**config.mk**
```make
export PLATFORM = asap7
export DESIGN_NAME = encoder8_3_pend_seq
export DESIGN_NICKNAME = d
export VERILOG_FILES = /design/src/rtl/encoder8_3_pend_seq.sv
export SDC_FILE = /design/constraint.sdc
export NUM_CORES = 1
export LEC_CHECK = 0
export BUFFER_PORTS_ARGS = -buffer_cell BUFx2_ASAP7_75t_R
export CAP_MARGIN = 20
export CORE_ASPECT_RATIO = 1.4
export CORE_UTILIZATION = 35
export CORNER = BC
export DETAILED_ROUTE_END_ITERATION = 12
export PLACE_DENSITY = 0.62
export REMOVE_ABC_BUFFERS = 1
export SETUP_SLACK_MARGIN = 50.0
export SYNTH_ARGS = -nofsm -noshare
export SYNTH_HDL_FRONTEND = slang
export SYNTH_SLANG_ARGS = --single-unit
```
**constraint.sdc**
```tcl
# times in ps, capacitances in fF
create_clock -name clk -period 870 [get_ports clk]
set_clock_uncertainty 10 [all_clocks]
set_input_delay 130.5 -clock clk [delete_from_list [all_inputs] [get_ports clk]]
set_output_delay 130.5 -clock clk [all_outputs]
set_load 2 [all_outputs]
```
**src/rtl/encoder8_3_pend_seq.sv**
```systemverilog
// Sequential 8-to-3 priority encoder: captures rising edges on D0..D7 into a
// pending register and hands them out one at a time, highest index first.
//
// state | meaning
// IDLE  | no code presented (valid=0); load as soon as anything is pending
// HOLD  | code on A,B,C is valid; held until ack, then reload or go idle
module encoder8_3_pend_seq (
  input  logic       clk,
  input  logic       rst_n,
  input  logic       en,
  input  logic       D0,
  input  logic       D1,
  input  logic       D2,
  input  logic       D3,
  input  logic       D4,
  input  logic       D5,
  input  logic       D6,
  input  logic       D7,
  input  logic       ack,
  input  logic       ovf_clr,
  output logic       A,
  output logic       B,
  output logic       C,
  output logic       valid,
  output logic [3:0] pend_cnt,
  output logic       ovf
);

  typedef enum logic {IDLE = 1'b0, HOLD = 1'b1} state_t;

  state_t     state_q, state_nxt;
  logic [7:0] d_vec, d_q, rise, cap;
  logic [7:0] pending, pending_nxt, load_mask;
  logic [2:0] sel_idx, code_q;
  logic [3:0] cnt_nxt;
  logic       load, ovf_set;

  assign d_vec = {D7, D6, D5, D4, D3, D2, D1, D0};
  assign rise  = d_vec & ~d_q;
  assign cap   = en ? rise : 8'h00;

  // Ascending scan, so the last hit is the highest pending index.
  always_comb begin
    sel_idx = 3'd0;
    for (int i = 0; i < 8; i++) begin
      if (pending[i]) sel_idx = i[2:0];
    end
  end

  always_comb begin
    state_nxt = state_q;
    load      = 1'b0;
    case (state_q)
      IDLE: begin
        if (|pending) begin
          load      = 1'b1;
          state_nxt = HOLD;
        end
      end
      HOLD: begin
        if (ack) begin
          if (|pending) load = 1'b1;
          else          state_nxt = IDLE;
        end
      end
      default: state_nxt = IDLE;
    endcase
  end

  // A fresh capture on the bit being loaded survives: set beats clear.
  always_comb begin
    load_mask   = load ? (8'h01 << sel_idx) : 8'h00;
    pending_nxt = (pending & ~load_mask) | cap;
    ovf_set     = |(cap & pending & ~load_mask);
    cnt_nxt     = 4'd0;
    for (int i = 0; i < 8; i++) begin
      cnt_nxt = cnt_nxt + {3'b000, pending_nxt[i]};
    end
  end

  always_ff @(posedge clk or negedge rst_n) begin
    if (!rst_n) begin
      state_q  <= IDLE;
      d_q      <= 8'h00;
      pending  <= 8'h00;
      code_q   <= 3'd0;
      pend_cnt <= 4'd0;
      ovf      <= 1'b0;
    end else begin
      state_q  <= state_nxt;
      d_q      <= d_vec;
      pending  <= pending_nxt;
      pend_cnt <= cnt_nxt;
      if (load) code_q <= sel_idx;
      if (ovf_set)      ovf <= 1'b1;
      else if (ovf_clr) ovf <= 1'b0;
    end
  end

  assign valid     = (state_q == HOLD);
  assign {A, B, C} = code_q;

endmodule
```
Yosys cells after proc, flatten, opt, wreduce, memory -nomap -nowiden
Cells that the tools add are included.
{ "word_totals": {"out_inout_bits": 9, "wordCells": 41, "regBits": 25, "inputBits": 13} }
{ "op_classes": {"bitwise": 8, "n_reduce_logical": 3, "shift": 1, "addsub": 7, "muxes": 16} }
{ "op_table": {"columns": ["cell", "count"], "rows": [
  ["8-bit AND", 4],
  ["4-bit by 1-bit adder with 4-bit output", 4],
  ["8-bit 2-to-1 mux", 2],
  ["8-bit inverter", 2],
  ["8-bit OR reduction", 2],
  ["3-bit 2-to-1 mux", 4],
  ["8-bit bitwise OR", 1],
  ["1-bit by 3-bit << shifter with 8-bit output (first input constant)", 1],
  ["1-bit 2-to-1 mux", 6],
  ["3-bit by 1-bit adder with 4-bit output", 1],
  ["2-bit 2-to-1 mux", 2],
  ["1-bit one-hot mux with 2 select lines", 2],
  ["2-bit by 1-bit adder with 3-bit output", 1],
  ["1-bit by 1-bit adder with 2-bit output", 1],
  ["2-bit nonzero test", 1],
  ["1-bit inverter", 1]
]} }

Depth between registers and ports, before layout
Gate-level depths: netlist of run 1.
{ "depth": {"word_depth": 19, "depth_mapped": 14, "ltp_nobuf": 14} }

Worst setup path after synthesis of run 1
Ideal clock, no wire load.
{ "synth_timing": {"path_kind": "in2reg", "startpoint": "input ack", "endpoint": "register pend_cnt[2]", "path_slack_ps": 384.4, "cell_stages": 13, "arrival_time_ps": 461.0, "n_path_buf": 0, "required_ps": 845.3, "setup_ps": 14.7, "path_cell_list": "NOR2x2 OR5x1 OR3x1 AO32x1 FAx1 INVx1 FAx1 FAx1 INVx1 FAx1 INVx1 OR3x1 OA22x2"} }
{ "synth_between": {"elab_chain_len": 13} }
{ "synth_lines": {"columns": ["element", "line", "rtl"], "rows": [
  ["start, declared", "19", "input logic ack,"],
  ["1-bit 2-to-1 mux", "61", "if (ack) begin"],
  ["1-bit one-hot mux with 2 select lines", "53", "case (state_q)"],
  ["8-bit 2-to-1 mux", "72", "load_mask = load ? (8'h01 << sel_idx) : 8'h00;"],
  ["8-bit inverter", "73", "pending_nxt = (pending & ~load_mask) | cap;"],
  ["8-bit AND", "73", null],
  ["8-bit bitwise OR", "73", null],
  ["via pending_nxt[1]", "33", "logic [7:0] pending, pending_nxt, load_mask;"],
  ["1-bit by 1-bit adder with 2-bit output", "77", "cnt_nxt = cnt_nxt + {3'b000, pending_nxt[i]};"],
  ["2-bit by 1-bit adder with 3-bit output", "77", null],
  ["3-bit by 1-bit adder with 4-bit output", "77", null],
  ["4-bit by 1-bit adder with 4-bit output (4 in series)", "77", null],
  ["via cnt_nxt[2]", "35", "logic [3:0] cnt_nxt;"],
  ["end signal, assigned", "93", "pend_cnt <= cnt_nxt;"],
  ["end, declared", "25", "output logic [3:0] pend_cnt,"]
]} }
The timed path passes the listed nets, and every way through them passes these cells.
A chain may end at the register's enable or synchronous reset.

Final worst setup path of run 1
Same ends and word-level chain as after synthesis.

==> impl_metrics.ini, run 1 <==
[logic_synthesis]
synth_area_leaders = DFFASRHQNx1, INVx1, FAx1
ys_ff_latch = 25
syn-cell-area_um2 = 18.1
synth_cell_types = 32
postSynth.asyncResetShare_pct = 100
seq_area_frac_synth_pct = 52.3
synth_area_leader_cell = DFFASRHQNx1
synth_cells = 117
synth_top_area_share_pct = 52.3
postSynthAreaPerCell_um2 = 0.155
ys.flop_type = DFFASRHQNx1
yosysWarnings = 1

[clock_network]
root_buffer = BUFx2
cts-hold-fix-buffers = 0
h-tree-depth = 1
insertion_delay_ps = 36
cts_resized = 0
cts_sinks = 25
cts_setup_buffers = 0
clk_pin_slew_worst_paths_ps = 30
clockBufferDepth = 2
cts_tree = done
cts_buffers = 3

[global_route]
grt.total_usage_pct = 5.04
overflow = 0
grt_use_m4_pct = 1.55
m2_usage_pct = 9.04
grt_pass1_vias = 1197
grt_max_degree = 26
grt_pass1_wl_um = 544
m3_usage_pct = 11.4
grt_most_used_layer = M3

[drt]
vias = 1215
drt-wirelength-per-cell_um = 1.43
drtIter0Drc = 29
wl_um = 325
firstDrtPassIters = 2
drc = 0
ant_nets = 0
avgViaCountPerCell = 5.35
wl_m3_um = 177
m2_length_um = 111
wl_m4_um = 19

[final_layout]
drive_above_1_share_pct = 24.2
final_core_util_pct = 44.9
area_growth_pct = 25.4
final_cell_mix = BUFx2, DFFASRHQNx1, TIEHIx1
nets = 183
antenna_cells = 0

[worst_hold_path]
hp-class = reg2reg

[worst_setup_path]
max_stage_delay_ps = 53
path_class = in2reg
ff2ff_setup_slack_ps = 429
cp_cell_sequence = BUFx2 -> NOR2x2 -> OR5x1 -> OR3x1 -> AO32x1 -> FAx1 -> INVx1 -> FAx1 -> FAx1 -> INVx1 -> FAx1 -> INVx1 -> OR3x1 -> OA22x2
crit_top_cell = FAx1
required_ps = 884
cp.arrival_ps = 498
critical_path.max_fanout = 6
critPathLaunchType = input pin
endpoint_kind = flip-flop
crit_path_top_delay_cell = FAx1

[timing]
holdWs_ps = 36.0
hold_viol_final = 0
fmax_ghz = 2.07
setup_viol = 0
rsz0062_at_grt = false
finalSetupTns_ps = 0
setup_slack_ps = 386
min_period_ps = 484
worst_slew_pin_slew_ps = 87.0
slew_violations = 0
slew_headroom_pct = 72.8
period_share_pct = 55.6

[placed_design]
place.gp.congestion = 0.482
io_buffers = 21
dpl.hpwl_um = 262
pre_cts_slack_ps = 347

[power_and_ir_drop]
pwr-share-comb_pct = 52.0
seqPwrFrac_pct = 36.3
internal-power_uw = 95.4
p_per_area_nw_per_um2 = 7060
p_clk_share_pct = 11.7
swShare_pct = 40.5
p_switching_uw = 64.9
leakage_uw = 0.00971
ir_drop_uv = 1160

[floorplanning]
die_x_um = 8.08
core_area_um2 = 50.6
die_h_um = 10.5
io_pins = 22
rows = 31
floorplan.initialDensity_pct = 35.8
dieArea_um2 = 84.9

[outcome]
status = finished, final reports clean

[job]
cap_violations = 0
==> power groups by stage <==
| stage | Sequential (µW) | Combinational [µW] | Clock (µW) |
|---|---|---|---|
| after floorplan | 58.5 | 70.7 | 0 |
| after global placement | 59.2 | 83.6 | 0 |
| after detailed placement | 59.4 | 83.9 | 0 |
| after CTS | 58.2 | 84.4 | 19.4 |
| after global routing | 58.7 | 88.6 | 20.4 |
| final | 58.2 | 83.4 | 18.8 |
==> cells in the mapped netlist, types with 2 or more instances <==
cell type / instances
AND2x2: 4
AND3x1: 5
AND4x1: 2
AND5x1: 2
AO21x1: 6
AO32x1: 4
AOI21x1: 3
DFFASRHQNx1: 25
FAx1: 4
INVx1: 24
NAND2x1: 6
NOR2x1: 3
OA21x2: 2
OAI21x1: 2
OR2x2: 4
OR3x1: 4
XNOR2x1: 2
==> cells by family after synthesis <==
logic type	count (synthesis)	synth area share, %
AND/OR/NAND/NOR	36	19.1
buffers and inverters	25	6.20
flip-flops	25	52.3
AO/OA/AOI/OAI	24	15.7
adder cells (fa/ha/maj)	4	4.51
XOR/XNOR	2	1.93
other	1	0.242
==> worst max-delay path, delay by kind of cell <==
family,cells,cell delay [ps]
AND/OR/NAND/NOR,4,94
adder cells (fa/ha/maj),4,164
buffers and inverters,4,60
AO/OA/AOI/OAI,2,47
==> worst paths after layout <==
kind                                       start                     to  cells after the start
max                                          ack  pend_cnt[2]$_DFF_PN0_                     14
min                        code_q[2]$_DFFE_PN0P_  code_q[2]$_DFFE_PN0P_                      3
max reg2reg                 pending[2]$_DFF_PN0_  pend_cnt[2]$_DFF_PN0_                     13
min reg2reg                code_q[2]$_DFFE_PN0P_  code_q[2]$_DFFE_PN0P_                      3
max in group asynchronous                  rst_n   pending[7]$_DFF_PN0_                      1
min in group asynchronous                  rst_n       d_q[0]$_DFF_PN0_                      1
==> layer usage <==
| layer | up-vias | share of wire, % |
|---|---|---|
| M6 | 0 | 0 |
| M2 | 691 | 34 |
| M3 | 57 | 54 |
| M7 | - | 0 |
| M1 | 452 | - |
| M5 | 0 | 4.9 |
| M4 | 15 | 5.8 |
==> sequential cells by signal, indices dropped and copies added (netlist names) <==
signal and flops:
d_q 8, pending 8, pend_cnt 4, ovf 1, valid 1, code_q 3
==> through the flow <==
stage,total power [µW],cell area [µm²],cells
2_1_floorplan,129,19.1,140
3_3_place_gp,143,22.4,223
3_5_place_dp,143,22.4,223
4_1_cts,162,22.7,227
5_1_grt,168,22.7,227
6_report,160,22.7,227
==> layout make-up <==
type                            instances  area (µm²)
Sequential cell                        25        9.48
Tie cell                               25        1.09
Tap cell                               62        1.81
Timing Repair Buffer                   21        1.53
Fill cell                             268        27.9
Multi-Input combinational cell         66        7.46
Inverter                               24        1.05
Clock buffer                            4       0.292
Note: power is estimated with default switching activity, not from simulation.
==> run 2, diff against run 1 <==
==> constraint.sdc (replaced) <==
# times in ps, capacitances in fF
create_clock -name clk -period 446 [get_ports clk]
set_clock_uncertainty 10 [all_clocks]
set_input_delay 66.9 -clock clk [delete_from_list [all_inputs] [get_ports clk]]
set_output_delay 66.9 -clock clk [all_outputs]
set_load 2 [all_outputs]
==> run 2 against run 1 <==
Against the previous run: worst setup slack worse by 360 ps; clock-buffer cell count stayed put; largest power group unchanged; sequential share of layout area shrank 1.9 points; critical path type is now reg2reg; combinational power increased by 140%; utilization is 2.2 points higher; wire length rose by 0.62%; sequential power increased by 91%; flip-flop and latch count is the same; highest routed layer unchanged; via count increased by 4.0%; hold slack worse by 19 ps; critical endpoint unchanged; non-clock buffer count rose by 11.
==> impl_metrics.ini, run 2 (synthesized netlist as in run 1, its figures left out) <==
[timing]
setup_viol = 0
min_period_ps = 422
rsz0062_at_grt = true
finalSetupTns_ps = 0
fmax_ghz = 2.37
period_share_pct = 94.5
slew_headroom_pct = 74.0
hold_viol_final = 0
worst_slew_pin_slew_ps = 83.1
slew_violations = 0
setup_slack_ps = 24.4

[global_route]
grt_max_degree = 26
overflow = 0
grt_pass1_wl_um = 556
grt.total_usage_pct = 5.13
grt_pass1_vias = 1274

[final_layout]
reg_top3 = d_q (8), pending (8), pend_cnt (4)
area_growth_pct = 31.5
antenna_cells = 0
nets = 194
drive_above_1_share_pct = 29.5
final_cell_mix = BUFx2, DFFASRHQNx1, TIEHIx1

[placed_design]
dpl.hpwl_um = 258
place.gp.congestion = 0.476
io_buffers = 21
pre_cts_slack_ps = 4.80

[floorplanning]
floorplan.initialDensity_pct = 35.8
rows = 31
core_area_um2 = 50.6
io_pins = 22
die_h_um = 10.5
dieArea_um2 = 84.9
die_x_um = 8.08

[clock_network]
insertion_delay_ps = 36
cts_tree = done
h-tree-depth = 1
root_buffer = BUFx2
cts_sinks = 25
cts_buffers = 3
clockBufferDepth = 2
clk_pin_slew_worst_paths_ps = 31

[drt]
vias = 1264
firstDrtPassIters = 3
ant_nets = 0
wl_m4_um = 17
drtIter0Drc = 15
m2_length_um = 111
avgViaCountPerCell = 5.31
wl_m3_um = 182
wl_um = 327
drt-wirelength-per-cell_um = 1.37
drc = 0

[worst_setup_path]
endpoint_kind = flip-flop
critical_path_buf_inv_count = 3
cp.arrival_ps = 436
critPathTopFamily = adder cells
cp_cell_sequence = NAND2x1 -> OR5x1 -> OR3x1 -> AO32x1 -> FAx1 -> INVx1 -> FAx1 -> FAx1 -> INVx1 -> FAx1 -> INVx1 -> OR3x1 -> OA22x2
critical_path.max_fanout = 5
max_stage_delay_ps = 58
crit_path_top_delay_cell = DFFASRHQNx1
critPathLaunch = pending[6]$_DFF_PN0_
required_ps = 460
crit_top_cell = FAx1
worstReg2RegStart = pending[6]$_DFF_PN0_
critPathLaunchType = flip-flop
path_class = reg2reg

[power_and_ir_drop]
ir_drop_uv = 2210
p_per_area_nw_per_um2 = 14600
leakage_uw = 0.0107

[job]
cap_violations = 0

[outcome]
status = finished, final reports clean

[worst_hold_path]
hp-class = in2reg
hp-start = D0
## run 2: layout make-up
cell class / instances / area (µm²)
tie: 25 / 1.09
inverter: 24 / 1.05
timing repair buffer: 32 / 2.55
sequential: 25 / 9.48
clock buffer: 4 / 0.292
tap: 62 / 1.81
fill: 282 / 26.8
multi-input combinational: 66 / 7.54
## run 2: per-stage QoR
stage,utilization [%],cell area (µm²),std cells,total power (µW),hold slack [ps]
final,47.0,23.8,238,347,16.5
after global routing,47.0,23.8,238,360,13.3
after CTS,46.4,23.5,236,340,16.2
after detailed placement,44.6,22.6,225,287,35.5
after global placement,44.6,22.6,225,286,34.6
after floorplan,-,19.1,140,252,36.9
## run 2: routing by layer
metal / track usage, % / vias to the layer above / part of all wire (%)
M3: 11.8 / 51 / 56
M4: 1.55 / 14 / 5.2
M7: 0 / - / 0
M5: 2.29 / 0 / 4.6
M1: - / 475 / -
M6: 0 / 0 / 0
M2: 9.25 / 724 / 34
## run 2: worst paths after layout
path                       cells after the start  slack [ps]                    end
setup / recovery                              13          24  pend_cnt[2]$_DFF_PN0_
hold / removal                                 1          17       d_q[0]$_DFF_PN0_
setup reg to reg                              13          24  pend_cnt[2]$_DFF_PN0_
hold reg to reg                                3          36  code_q[2]$_DFFE_PN0P_
max in group asynchronous                      1         379       d_q[6]$_DFF_PN0_
min in group asynchronous                      1          27       d_q[1]$_DFF_PN0_
## run 2: timing repair
| action | 4_1_cts | 5_1_grt |
|---|---|---|
| pin swaps | 3 | 1 |
| setup endpoints to repair | 3 | 3 |
| gates resized for setup | 0 | 3 |
| setup buffers | 7 | 2 |
| hold buffers | 0 | 0 |
## run 2: where the power goes
group	internal (µW)	switching [µW]	total, µW
clock	12.1	25.0	37.1
sequential	101	10.2	111
combinational	99.5	99.1	199
total	212	134	347
